===== config.mk =====
export PLATFORM = ihp-sg13g2
export DESIGN_NAME = timer_sched
export DESIGN_NICKNAME = d
export VERILOG_FILES = /design/src/rtl/timer_sched.sv
export SDC_FILE = /design/constraint.sdc
export NUM_CORES = 1
export LEC_CHECK = 0
export ABC_AREA = 1
export ABC_CLOCK_PERIOD_IN_PS = 2600
export BUFFER_PORTS_ARGS = -buffer_cell sg13g2_buf_2
export CAP_MARGIN = 5
export CORE_MARGIN = 35
export CORE_UTILIZATION = 54
export CTS_CLUSTER_DIAMETER = 100
export DETAILED_ROUTE_END_ITERATION = 8
export HOLD_SLACK_MARGIN = 0.06
export PLACE_DENSITY = 0.95
export SYNTH_ARGS = -nofsm -noshare
export SYNTH_HDL_FRONTEND = slang
export SYNTH_SLANG_ARGS = --single-unit

===== constraint.sdc =====
create_clock -name clk -period 2.6 [get_ports clk]
set_input_delay 0.78 -clock clk [delete_from_list [all_inputs] [get_ports clk]]
set_output_delay 0.78 -clock clk [all_outputs]
set_load 0.02 [all_outputs]

===== src/rtl/timer_sched.sv =====
// Round-robin arbiter that lends one prescaled timer host to NUM_REQ requesters,
// sequencing start / wait-for-active / run / stop and reporting a completion status.
module timer_sched #(
  parameter int NUM_REQ     = 4,
  parameter int TIMER_WIDTH = 32,
  parameter int WD_CYCLES   = 4
) (
  input  logic                           clk,
  input  logic                           rst,
  input  logic [NUM_REQ-1:0]             req_valid,
  input  logic [NUM_REQ*TIMER_WIDTH-1:0] req_load,
  input  logic [NUM_REQ-1:0]             req_cancel,
  input  logic                           pause_all,
  output logic [NUM_REQ-1:0]             grant,
  output logic [NUM_REQ-1:0]             done,
  output logic [1:0]                     done_status,
  output logic                           busy,
  output logic [TIMER_WIDTH-1:0]         tmr_load,
  output logic                           tmr_start,
  output logic                           tmr_stop,
  output logic                           tmr_pause,
  input  logic                           tmr_overflow,
  input  logic                           tmr_match,
  input  logic                           tmr_active
);
  localparam int IW = $clog2(NUM_REQ);
  localparam int WW = $clog2(WD_CYCLES + 1);
  localparam logic [IW:0] NR = (IW+1)'(NUM_REQ);

  typedef enum logic [2:0] {IDLE, START, WAIT_ACT, RUN, STOP, DONE} state_e;

  state_e                 state_q, state_d;
  logic [IW-1:0]          owner_q, owner_d, last_q, last_d;
  logic [TIMER_WIDTH-1:0] load_q, load_d;
  logic [1:0]             status_q, status_d, pend_q, pend_d;
  logic [WW-1:0]          wd_q, wd_d;

  logic          found;
  logic [IW-1:0] pick;
  logic [IW:0]   cand;

  // Rotating priority: scan upward from the requester after the last owner.
  always_comb begin
    found = 1'b0;
    pick  = '0;
    cand  = '0;
    for (int k = 1; k <= NUM_REQ; k++) begin
      cand = {1'b0, last_q} + (IW+1)'(k);
      if (cand >= NR) cand = cand - NR;
      if (!found && req_valid[cand[IW-1:0]]) begin
        found = 1'b1;
        pick  = cand[IW-1:0];
      end
    end
  end

  always_comb begin
    state_d  = state_q;
    owner_d  = owner_q;
    last_d   = last_q;
    load_d   = load_q;
    status_d = status_q;
    pend_d   = pend_q;
    wd_d     = wd_q;
    case (state_q)
      IDLE: if (found) begin
        owner_d = pick;
        load_d  = req_load[pick*TIMER_WIDTH +: TIMER_WIDTH];
        state_d = START;
      end
      START: begin
        wd_d    = '0;
        state_d = WAIT_ACT;
      end
      WAIT_ACT: begin
        if (tmr_active) state_d = RUN;
        else if (wd_q == WW'(WD_CYCLES)) begin
          pend_d  = 2'b11;
          state_d = STOP;
        end else wd_d = wd_q + WW'(1);
      end
      RUN: begin
        if (req_cancel[owner_q]) begin
          pend_d  = 2'b10;
          state_d = STOP;
        end else if (tmr_overflow) begin
          // host has already idled itself, so skip the stop strobe
          status_d = 2'b00;
          state_d  = DONE;
        end else if (tmr_match) begin
          pend_d  = 2'b01;
          state_d = STOP;
        end
      end
      STOP: begin
        status_d = pend_q;
        state_d  = DONE;
      end
      DONE: begin
        last_d  = owner_q;
        state_d = IDLE;
      end
      default: state_d = IDLE;
    endcase
  end

  always_ff @(posedge clk or negedge rst) begin
    if (!rst) begin
      state_q  <= IDLE;
      owner_q  <= '0;
      last_q   <= IW'(NUM_REQ - 1);
      load_q   <= '0;
      status_q <= 2'b00;
      pend_q   <= 2'b00;
      wd_q     <= '0;
    end else begin
      state_q  <= state_d;
      owner_q  <= owner_d;
      last_q   <= last_d;
      load_q   <= load_d;
      status_q <= status_d;
      pend_q   <= pend_d;
      wd_q     <= wd_d;
    end
  end

  always_comb begin
    grant       = '0;
    done        = '0;
    busy        = (state_q != IDLE);
    tmr_start   = (state_q == START);
    tmr_stop    = (state_q == STOP);
    tmr_pause   = (state_q == RUN) && pause_all;
    tmr_load    = (state_q == IDLE) ? '0 : load_q;
    done_status = status_q;
    case (state_q)
      START, WAIT_ACT, RUN, STOP: grant[owner_q] = 1'b1;
      DONE:                       done[owner_q]  = 1'b1;
      default: ;
    endcase
  end
endmodule


== Yosys cells after proc, flatten, opt, wreduce, memory -nomap -nowiden ==
Index checks and enable logic that the tools add are counted.

* Input bits: 142
* Bits in registers: 46
* Latch bits: 0
* Memories: 0
* ROM bits: 0
* Output and inout port bits: 46
* Memory bits (writable): 0

* Reductions and logical operators: 19
* Divide/modulo/power cells: 0
* $lt $le $gt $ge: 10
* Bitwise gates (word level): 0
* Shift operators: 1
* Equal/unequal tests: 16
* Muxes and demuxes: 46
* Add/subtract/negate cells: 9
* $mul: 0

{| class="wikitable"
|+ Operator list
! operator !! number
|-
| $shiftx A128 B8 Y32 || 1
|-
| $mux W32 || 1
|-
| $mux W2 || 15
|-
| $mux W3 || 8
|-
| $lt A2 B3 Y1 const B || 5
|-
| $pmux W3 S5 || 1
|-
| $ge A3 B3 Y1 const B || 4
|-
| $ne A2 B2 Y1 const B || 6
|-
| $bmux W1 S2 || 5
|-
| $mux W1 || 10
|-
| $eq A3 B3 Y1 const B || 3
|-
| $ne A3 B3 Y1 const B || 3
|-
| $reduce_and A3 Y1 || 3
|-
| $mux W4 || 2
|-
| $pmux W2 S2 || 2
|-
| $sub A2 B1 Y2 const B || 4
|-
| $add A2 B2 Y3 const B || 2
|-
| $eq A3 B2 Y1 const B || 2
|-
| $pmux W3 S2 || 1
|-
| $reduce_bool A2 Y1 || 3
|-
| $logic_and A1 B1 Y1 || 5
|-
| $reduce_and A5 Y1 || 1
|-
| $ne A4 B4 Y1 const B || 1
|-
| $reduce_or A4 Y1 || 1
|-
| other kinds (10) || 12
|}

== Logic depth before layout (Yosys ltp) ==
Gate-level depths: netlist of the first run.

* Word-level depth: 17
* Depth in mapped cells: 17

== Least setup slack after synthesis of the first run ==
Ideal clock, no wire load.

* Kind: input to register
* From: input req_valid[3]
* To: register load_q[28]
* Arrival time: 1.672 ns
* Stages on the path: 15
* Data required time: 2.481 ns
* Buffers on the path: 4
* Path slack: 0.808 ns
* Path through: inv_1 nand2_1 nand2_2 nor2_2 nor2_2 nand2_1 nand3_1 buf_8 nand2_2 buf_8 buf_16 buf_8 o21ai_1 nand2_1 nand3_1

* Cells in the longest elaborated chain, start to end: 13
* Elaborated cells between the ends (all ways): 24
* Those cells by class: 1 x shift; 16 x mux; 7 x reduce/logical

{| class="wikitable"
|+ RTL lines
! item !! RTL line !! text
|-
| from (decl) || 10 || <nowiki>input logic [NUM_REQ-1:0] req_valid,</nowiki>
|-
| $bmux W1 S2 || 50 || <nowiki>if (!found && req_valid[cand[IW-1:0]]) begin</nowiki>
|-
| $mux W1 (not written as such) || 50 ||
|-
| $mux W1 || 50 ||
|-
| $logic_not A1 Y1 || 50 ||
|-
| $logic_and A1 B1 Y1 || 50 ||
|-
| $mux W1 || 50 ||
|-
| $logic_not A1 Y1 || 50 ||
|-
| $logic_and A1 B1 Y1 || 50 ||
|-
| $mux W1 || 50 ||
|-
| $logic_not A1 Y1 || 50 ||
|-
| $logic_and A1 B1 Y1 || 50 ||
|-
| $mux W2 / $mux W1 (equally long branches) || 50 ||
|-
| $shiftx A128 B8 Y32 / $reduce_and A2 Y1 (equally long branches) || n/a ||
|-
| to (signal assigned) || 120 || <nowiki>load_q <= load_d;</nowiki>
|-
| to (decl) || 34 || <nowiki>logic [TIMER_WIDTH-1:0] load_q, load_d;</nowiki>
|}

Several ways; a longest one is shown, not always the timed one. The select of a mux whose other input is x is not followed.
A chain may end at the register's enable or synchronous reset.

== Worst setup path after layout of the first run ==
* From: register state_q[0]
* To: output tmr_load[11]

* Cells in the longest elaborated chain, start to end: 2

{| class="wikitable"
|+ RTL lines
! item !! RTL line !! text
|-
| from (decl) || 32 || <nowiki>state_e state_q, state_d;</nowiki>
|-
| from (signal assigned) || 117 || <nowiki>state_q <= state_d;</nowiki>
|-
| $logic_not A3 Y1 || 134 || <nowiki>tmr_load = (state_q == IDLE) ? '0 : load_q;</nowiki>
|-
| $mux W32 || 134 ||
|-
| to (decl) || 18 || <nowiki>output logic [TIMER_WIDTH-1:0] tmr_load,</nowiki>
|}

No other way between the ends.

==> results.yml, run 1 <==
setup_path:
  path_cells: "nor2_1 > nand2_1 > inv_1 > buf_2 > buf_1 > nor2b_1 > buf_2"
  cp_common_cell: "buf_2"
  critical-path-top-delay-family: "buffers and inverters"
  cp_data_required_time_ns: 1.82
  setup.worst_path.class: "register to primary output"
  crit_slowest_cell: "dfrbpq_1"
  startpoint_type: "register"
  max_stage_delay_ns: 0.20
  crit_arrival_ns: 1.36
  endpoint_kind: "primary output"
  path_buf_inv: 4
  critical_path_peak_fanout: 8
sta:
  whs_ns: 0.301
  hold_viol_final: 0
  period_share_pct: 82.2
  setup_viol: 0
  rsz0062_at_grt: "false"
  fanout_violations: 0
  drv_slew: 0
  finClkSkew_ns: 0.00720
  finalCriticalPeriod_ns: 2.14
  finalSetupTns_ns: 0
  fin_ws_ns: 0.462
  max_freq_mhz: 468
  tightest_slew_ns: 0.299
  timing.slew.headroom_pct: 88.1
clocking:
  htree_levels: 3
  clock_latency_ns: 0.23
  root_buffer: "buf_4"
  cts.path.max_buffers: 2
  cts_num_sinks: 46
  cts-buffers-inserted: 9
  cts_setup_buffers: 0
  cts_hold_buf: 0
  cts_tree: "done"
  post_cts_resized: 0
  path_clk_slew_ns: 0.05
floorplanning:
  dieArea_um2: 33300
  initial_core_util_pct: 55.4
  rows: 29
  nWellTaps: 0
  die_height_um: 182
  pin_count: 188
  coreArea_um2: 12300
  die_w_um: 182
yosys:
  synth_simple_gate_area_share_pct: 42.2
  synthTopCellsByArea: "dfrbpq_1 33%, nand2_1 20%, nand3_1 8.5%"
  avgSynthCellArea_um2: 11.6
  synth_comb_area_leader: "simple AND/OR/NAND/NOR gates"
  synth-xor-area-share_pct: 0.638
  synth_ff_type: "dfrbpq_1"
  yosysMostFrequentCell: "nand2_1"
  synth_cells: 587
  synth.area.mux_share_pct: 0
  ys_seq_elements: 46
  ys_types: 27
  synth_top_cell_area_share_pct: 33.0
  synth_compound_area_share_pct: 9.12
  syn-num-nets: 729
  synth_common_cells: "184 x nand2_1, 86 x inv_1, 64 x nand3_1"
  yosys_warnings: 1
  syn-cell-area_um2: 6830
  synth_top_area_cell: "dfrbpq_1"
  synth_seq_area_share_pct: 33.0
finish:
  final_cells: 806
  utilization_pct: 69.1
  fin_nets: 948
  area.growth.synth_to_final_pct: 24.6
  fill_cells: 651
  drive_gt1_share_pct: 28.0
  final_cell_area_um2: 8510
  diodes: 0
global_routing:
  grt_pass1_vias: 4271
  gr-total-overflow: 0
  grt_start_max_net_pins: 9
  antenna_found_initial: 0
  grt_pass1_wl_um: 30400
  grt_usage_pct: 8.10
routing:
  first_pass_iters: 4
  wl_um: 21100
  drc: 0
  drt-wirelength-per-cell_um: 26.1
  via_count: 4340
  antenna_left: 0
  viasPerCell: 5.38
  dr.first_iter.drc_count: 307
power:
  total_power_mw: 4.68
  total_leakage_power_nw: 285
  power_density_nw_per_um2: 551
  ir_drop_v: 0.0152
status:
  outcome: "finished, final reports clean"
placement:
  hpwl_um: 18700
  portBuffers: 187
  gp_congestion: 0.605
  placed_cells: 795
  pre_cts_ws_ns: 0.302
  postPlaceCellArea_um2: 8370
min_path:
  holdCritPathClass: "register to register"
run:
  max_cap_viol_count: 0
## power breakdown
part | switching, mW | internal [mW] | total [mW]
sequential | 0.120 | 1.45 | 1.57
combinational | 1.79 | 1.04 | 2.83
clock | 0.155 | 0.130 | 0.285
total | 2.06 | 2.62 | 4.68
## kinds of logic after synthesis
logic type,Yosys count
xor gates and xnor gates,3
AOI/OAI and AO/OA,67
buffers and inverters,118
and+or+nand+nor,353
DFF,46
## layout by cell type, fill, tap and decap left out
cell / synthesis / routed
buf_1: 6 / 45
inv_2: 1 / 1
nand2_2: 14 / 14
nor3_1: 5 / 5
a21o_1: 1 / 1
inv_4: 1 / 1
xor2_1: 2 / 2
a21oi_1: 5 / 5
nor3_2: 1 / 1
a221oi_1: 1 / 1
a21oi_2: 1 / 1
nand2_1: 184 / 184
dfrbpq_1: 46 / 46
nor2b_1: 36 / 36
buf_4: 8 / 9
nand3_1: 64 / 64
buf_2: 3 / 193
xnor2_1: 1 / 1
nand3b_1: 2 / 2
nor2_2: 6 / 6
o21ai_1: 59 / 59
nor2_1: 20 / 20
and2_1: 2 / 2
nand2b_1: 19 / 19
inv_1: 86 / 88
## path summary, 6_finish.rpt
path | start | endpoint | slack, ns | cells after the start
worst max register to register | last_q[0]$_DFFE_PN1P_ | load_q[3]$_DFFE_PN0P_ | 0.73 | 15
worst min-delay path | load_q[0]$_DFFE_PN0P_ | load_q[0]$_DFFE_PN0P_ | 0.30 | 2
min in group asynchronous | rst | load_q[4]$_DFFE_PN0P_ | 0.77 | 1
worst max-delay path | state_q[0]$_DFFE_PN0P_ | tmr_load[11] | 0.46 | 7
worst min register to register | load_q[0]$_DFFE_PN0P_ | load_q[0]$_DFFE_PN0P_ | 0.30 | 2
max in group asynchronous | rst | done_status[1]$_DFFE_PN0P_ | 1.29 | 3
## routing by layer
| metal | wire, um | GRT usage [%] | vias to the layer above |
|---|---|---|---|
| Metal3 | 8930 | 12.2 | 143 |
| Metal2 | 11000 | 20.6 | 1926 |
| Metal5 | 0 | 0 | - |
| Metal4 | 1120 | 0.520 | 0 |
| Metal1 | - | - | 2271 |
## cell type report
class                   count  area (um^2)  area share, %
inverters                  88          486           5.72
clock buffers               9          131           1.54
flip-flops and latches     46         2250           26.5
multi-input cells         423         3550           41.7
repair buffers            238         2080           24.4
clock inverters             2         10.9          0.128
## tightest hold or removal path: stages, from the launching register on
cell	delay, ns
dfrbpq_1	0.18
nand2_1	0.04
nand2_1	0.04
## sequential cells by signal, indices dropped and copies added, names as in the netlist
name / flops
state_q: 3
done_status: 2
owner_q: 2
wd_q: 3
last_q: 2
load_q: 32
pend_q: 2
(Power assumes the default switching activity.)
==> run 2: changes to the inputs <==
--- a/config.mk
+++ b/config.mk
@@ -6,15 +6,15 @@
 export NUM_CORES = 1
 export LEC_CHECK = 0
 export ABC_AREA = 1
-export ABC_CLOCK_PERIOD_IN_PS = 2600
+export ABC_CLOCK_PERIOD_IN_PS = 2000
 export BUFFER_PORTS_ARGS = -buffer_cell sg13g2_buf_2
 export CAP_MARGIN = 5
 export CORE_MARGIN = 35
-export CORE_UTILIZATION = 54
+export CORE_UTILIZATION = 50
 export CTS_CLUSTER_DIAMETER = 100
 export DETAILED_ROUTE_END_ITERATION = 8
 export HOLD_SLACK_MARGIN = 0.06
-export PLACE_DENSITY = 0.95
+export PLACE_DENSITY = 0.89
 export SYNTH_ARGS = -nofsm -noshare
 export SYNTH_HDL_FRONTEND = slang
 export SYNTH_SLANG_ARGS = --single-unit
==> constraint.sdc (replaced) <==
create_clock -name clk -period 2 [get_ports clk]
set_input_delay 0.6 -clock clk [delete_from_list [all_inputs] [get_ports clk]]
set_output_delay 0.6 -clock clk [all_outputs]
set_load 0.02 [all_outputs]
==> run 2 against run 1 <==
- core utilization shrank 3.6 points
- largest cell class unchanged
- highest routed layer unchanged
- global-route usage shrank 0.26 points
- sequential power grew 30%
- critical path depth is the same
==> results.yml, run 2 (same netlist as run 1, synthesis figures left out) <==
power:
  power_density_nw_per_um2: 724
  ir_drop_v: 0.00940
  total_leakage_power_nw: 334
min_path:
  min_to: "load_q[22]$_DFFE_PN0P_"
  hp-start: "load_q[22]$_DFFE_PN0P_"
  holdCritPathClass: "register to register"
  min_path_cells: 2
routing:
  wl_um: 20900
  via_count: 4313
  first_pass_iters: 4
  drt-wirelength-per-cell_um: 25.6
  antenna_left: 0
  dr.first_iter.drc_count: 306
  viasPerCell: 5.29
  drc: 0
finish:
  fin_nets: 957
  top_regs: "load_q x32, state_q x3, wd_q x3"
  drive_gt1_share_pct: 29.2
  layout_commonest_cell: "buf_2"
  layout_common_cells: "199 x buf_2, 184 x nand2_1, 87 x inv_1"
  final_cell_area_um2: 8660
  area.growth.synth_to_final_pct: 26.8
  top_register: "load_q"
  diodes: 0
  largest_register_ffs: 32
sta:
  period_share_pct: 94.1
  fanout_violations: 0
  max_freq_mhz: 531
  finalSetupTns_ns: 0
  setup_viol: 0
  finClkSkew_ns: 0.00620
  drv_slew: 0
  fin_ws_ns: 0.118
  hold_viol_final: 0
  timing.slew.headroom_pct: 87.2
  finalCriticalPeriod_ns: 1.88
  tightest_slew_ns: 0.321
placement:
  pre_cts_ws_ns: 0.0296
  postPlaceCellArea_um2: 8510
  gp_congestion: 0.609
  portBuffers: 187
  hpwl_um: 18600
clocking:
  htree_levels: 3
  clock_latency_ns: 0.23
  cts_tree: "done"
  cts_num_sinks: 46
  cts_setup_buffers: 0
  path_clk_slew_ns: 0.04
  post_cts_resized: 0
  cts.path.max_buffers: 2
  cts-buffers-inserted: 9
  cts_hold_buf: 0
  root_buffer: "buf_4"
setup_path:
  r2r_setup_slack_ns: 0.22
  endpoint_kind: "primary output"
  reg2reg_to: "load_q[31]$_DFFE_PN0P_"
  crit_start: "state_q[0]$_DFFE_PN0P_"
  reg2reg_from: "last_q[0]$_DFFE_PN1P_"
  critical_path_peak_fanout: 8
  cp_data_required_time_ns: 1.40
  crit_arrival_ns: 1.28
  startpoint_type: "register"
  setup.worst_path.class: "register to primary output"
  reg2regPathDepth: 15
floorplanning:
  die_w_um: 187
  nWellTaps: 0
  pin_count: 188
  die_height_um: 187
  dieArea_um2: 34900
  initial_core_util_pct: 51.6
  rows: 30
  coreArea_um2: 13200
global_routing:
  grt_pass1_wl_um: 30300
  grt_start_max_net_pins: 9
  antenna_found_initial: 0
  gr-total-overflow: 0
  grt_use_metal4_pct: 0.102
  grt_usage_pct: 7.84
  grt.metal3_usage_pct: 12.4
  use_metal2_pct: 19.7
  grt_pass1_vias: 4282
  top_usage_layer: "Metal2"
status:
  outcome: "finished, final reports clean"
run:
  max_cap_viol_count: 0
run 2: through the flow:
stage                     std cells  utilization, %  hold slack [ns]  power [mW]
final                           815            65.5            0.294        6.27
after global routing            815            65.5            0.317        6.80
after CTS                       815            65.4            0.299        6.29
after detailed placement        804            64.4            0.284        5.91
after global placement          804            64.4            0.281        5.75
after floorplan                 587               -            0.269        5.06
run 2: power by group:
group          total, mW  internal, mW  switching (mW)
sequential          2.04          1.88           0.155
combinational       3.87          1.54            2.33
clock              0.360         0.168           0.192
total               6.27          3.59            2.67
run 2: worst max path at each step:
stage,cells past startpoint,slack (ns),endpoint
finish,7,0.12,tmr_load[31]
global placement,16,0.16,load_q[20]$_DFFE_PN0P_
global route,7,-0.005,tmr_load[31]
detailed placement,15,0.03,load_q[2]$_DFFE_PN0P_
floorplan,15,0.39,load_q[28]$_DFFE_PN0P_
CTS,7,0.07,tmr_load[30]
run 2: layer usage:
layer	share of wire (%)	vias up	routed length (um)
Metal5	0	-	0
Metal1	-	2293	-
Metal4	3.4	0	703
Metal2	54	1906	11300
Metal3	43	114	8910
run 2: worst max-delay path, cell delays in order (launching register included):
cell and delay (ns):
dfrbpq_1 0.21, nor2_1 0.13, nand2_1 0.12, inv_2 0.11
buf_1 0.12, buf_1 0.18, nor2b_1 0.07, buf_2 0.11
run 2: final cells by class:
| class | instances | area, um^2 |
|---|---|---|
| Multi-Input combinational cell | 423 | 3550 |
| Clock inverter | 2 | 10.9 |
| Clock buffer | 9 | 131 |
| Inverter | 88 | 488 |
| Sequential cell | 46 | 2250 |
| Fill cell | 741 | 4570 |
| Timing Repair Buffer | 247 | 2230 |
==> run 3: changes to the inputs <==
--- a/config.mk
+++ b/config.mk
@@ -9,8 +9,8 @@
 export ABC_CLOCK_PERIOD_IN_PS = 2000
 export BUFFER_PORTS_ARGS = -buffer_cell sg13g2_buf_2
 export CAP_MARGIN = 5
-export CORE_MARGIN = 35
 export CORE_UTILIZATION = 50
+export CTS_BUF_LIST = sg13g2_buf_16
 export CTS_CLUSTER_DIAMETER = 100
 export DETAILED_ROUTE_END_ITERATION = 8
 export HOLD_SLACK_MARGIN = 0.06
==> run 3 against run 2 <==
- final area rose by 3.8%
- die area fell by 34%
- via count rose by 2.2%
==> results.yml, run 3 (same netlist as run 1, synthesis figures left out) <==
routing:
  drc: 0
  wl_um: 18300
  first_pass_iters: 5
  drt-wirelength-per-cell_um: 22.3
  dr.first_iter.drc_count: 242
  antenna_left: 0
  via_count: 4410
  viasPerCell: 5.38
floorplanning:
  nWellTaps: 0
  die_w_um: 152
  initial_core_util_pct: 51.8
  rows: 30
  dieArea_um2: 23100
  die_height_um: 152
  coreArea_um2: 13200
  pin_count: 188
setup_path:
  cp_common_cell: "nand2_1"
  endpoint_kind: "register"
  reg2reg_to: "load_q[28]$_DFFE_PN0P_"
  max_stage_delay_ns: 0.17
  startpoint_type: "input port"
  crit_slowest_cell: "nor2_2"
  setup.worst_path.class: "input port to register"
  r2r_setup_slack_ns: 0.21
  path_cells: "buf_2 > inv_1 > nand2_1 > nand2_2 > nand2_1 > nand2_1 > nand2b_1 > nor2_2 > inv_2 > nand2_2 > nor2_2 > buf_8 > buf_1 > nand2_1 > nand3_1"
  reg2reg_from: "last_q[0]$_DFFE_PN1P_"
  cp_data_required_time_ns: 2.04
  path_buf_inv: 5
  critical-path-top-delay-family: "simple AND/OR/NAND/NOR gates"
  crit_cells: 15
  critical_path_peak_fanout: 8
  reg2regPathDepth: 15
  crit_arrival_ns: 1.83
sta:
  fanout_violations: 0
  period_share_pct: 89.3
  tightest_slew_ns: 0.303
  drv_slew: 0
  rsz0062_at_grt: "false"
  finClkSkew_ns: 0.00237
  finalCriticalPeriod_ns: 1.79
  setup_viol: 0
  hold_viol_final: 0
  timing.slew.headroom_pct: 87.9
  finalSetupTns_ns: 0
  max_freq_mhz: 560
global_routing:
  grt_start_max_net_pins: 9
  grt_usage_pct: 10.5
  grt_pass1_vias: 4409
  grt_pass1_wl_um: 28200
  gr-total-overflow: 0
  antenna_found_initial: 0
finish:
  final_cell_area_um2: 8990
  top_register: "load_q"
  diodes: 0
  drive_gt1_share_pct: 28.4
  largest_register_ffs: 32
  fill_cells: 698
  top_regs: "load_q x32, state_q x3, wd_q x3"
  layout_common_cells: "192 x buf_2, 184 x nand2_1, 88 x inv_1"
  area.growth.synth_to_final_pct: 31.7
  layout_commonest_cell: "buf_2"
  fin_nets: 961
clocking:
  cts-buffers-inserted: 9
  path_clk_slew_ns: 0.02
  htree_levels: 3
  cts.path.max_buffers: 2
  post_cts_resized: 0
  cts_tree: "done"
  cts_num_sinks: 46
  root_buffer: "buf_16"
  clock_latency_ns: 0.16
min_path:
  min_path_cells: 2
  hp-start: "load_q[15]$_DFFE_PN0P_"
  holdCritPathClass: "register to register"
  min_to: "load_q[15]$_DFFE_PN0P_"
placement:
  postPlaceCellArea_um2: 8530
  hpwl_um: 15500
  gp_congestion: 0.609
  portBuffers: 187
power:
  total_leakage_power_nw: 321
  ir_drop_v: 0.0368
  power_density_nw_per_um2: 776
status:
  outcome: "finished, final reports clean"
run:
  max_cap_viol_count: 0
[run 3: cell count changes in the layout (fill, tap and decap cells not counted)]
cell	delta
inv_2	-1
buf_1	+8
inv_1	+1
buf_16	+9
buf_8	+2
buf_4	-8
buf_2	-7
[run 3: how the worst max path moves through the flow]
| stage | start | endpoint | slack, ns |
|---|---|---|---|
| 3_3_place_gp | req_valid[3] | load_q[5]$_DFFE_PN0P_ | 0.13 |
| 4_1_cts | last_q[0]$_DFFE_PN1P_ | load_q[8]$_DFFE_PN0P_ | 0.17 |
| 6_report | req_valid[3] | load_q[28]$_DFFE_PN0P_ | 0.21 |
| 5_1_grt | last_q[0]$_DFFE_PN1P_ | load_q[28]$_DFFE_PN0P_ | 0.05 |
| 3_5_place_dp | req_valid[3] | load_q[8]$_DFFE_PN0P_ | 0.02 |
| 2_1_floorplan | req_valid[3] | load_q[28]$_DFFE_PN0P_ | 0.39 |
[run 3: what timing repair did]
item / CTS / global route
hold buffers: 0 / 0
setup endpoints to repair: 0 / 2
setup buffers: 0 / 4
[run 3: cell type report]
class / count / area, um^2 / share of cell area (%)
Clock buffer: 9 / 408 / 4.54
Clock inverter: 2 / 10.9 / 0.121
Inverter: 88 / 486 / 5.41
Multi-Input combinational cell: 423 / 3550 / 39.5
Sequential cell: 46 / 2250 / 25.1
Timing Repair Buffer: 251 / 2280 / 25.4
[run 3: where the power goes]
part           internal [mW]  switching (mW)  total [mW]
clock                  0.656           0.283       0.939
sequential              1.89           0.157        2.05
combinational           1.60            2.39        3.99
[run 3: stage by stage]
step	setup slack [ns]	instances	utilization [%]	hold WS [ns]	power, mW
2_1_floorplan	0.388	587	-	0.269	5.06
6_report	0.214	819	68.3	0.288	6.97
3_5_place_dp	0.0244	804	64.7	0.282	5.95
4_1_cts	0.166	815	67.9	0.290	6.92
5_1_grt	0.0469	819	68.3	0.305	7.48
3_3_place_gp	0.128	804	64.7	0.282	5.76
[run 3: worst register-to-register path: stages, from the launching register on]
cell and delay [ns]:
dfrbpq_1 0.23, buf_1 0.20, buf_1 0.14, nand2_2 0.08, nand2_2 0.06, nand2_1 0.06, nand2_1 0.05, nand2b_1 0.08
nor2_2 0.05, inv_2 0.04, nand2_2 0.13, nor2_2 0.17, buf_8 0.12, buf_1 0.13, nand2_1 0.08, nand3_1 0.06
[run 3: layer usage]
layer,global-route usage [%],routed length (um),up-vias
Metal1,-,-,2306
Metal2,28.4,10100,1966
Metal3,15.1,7390,138
Metal4,0,792,0
Metal5,0,0,-
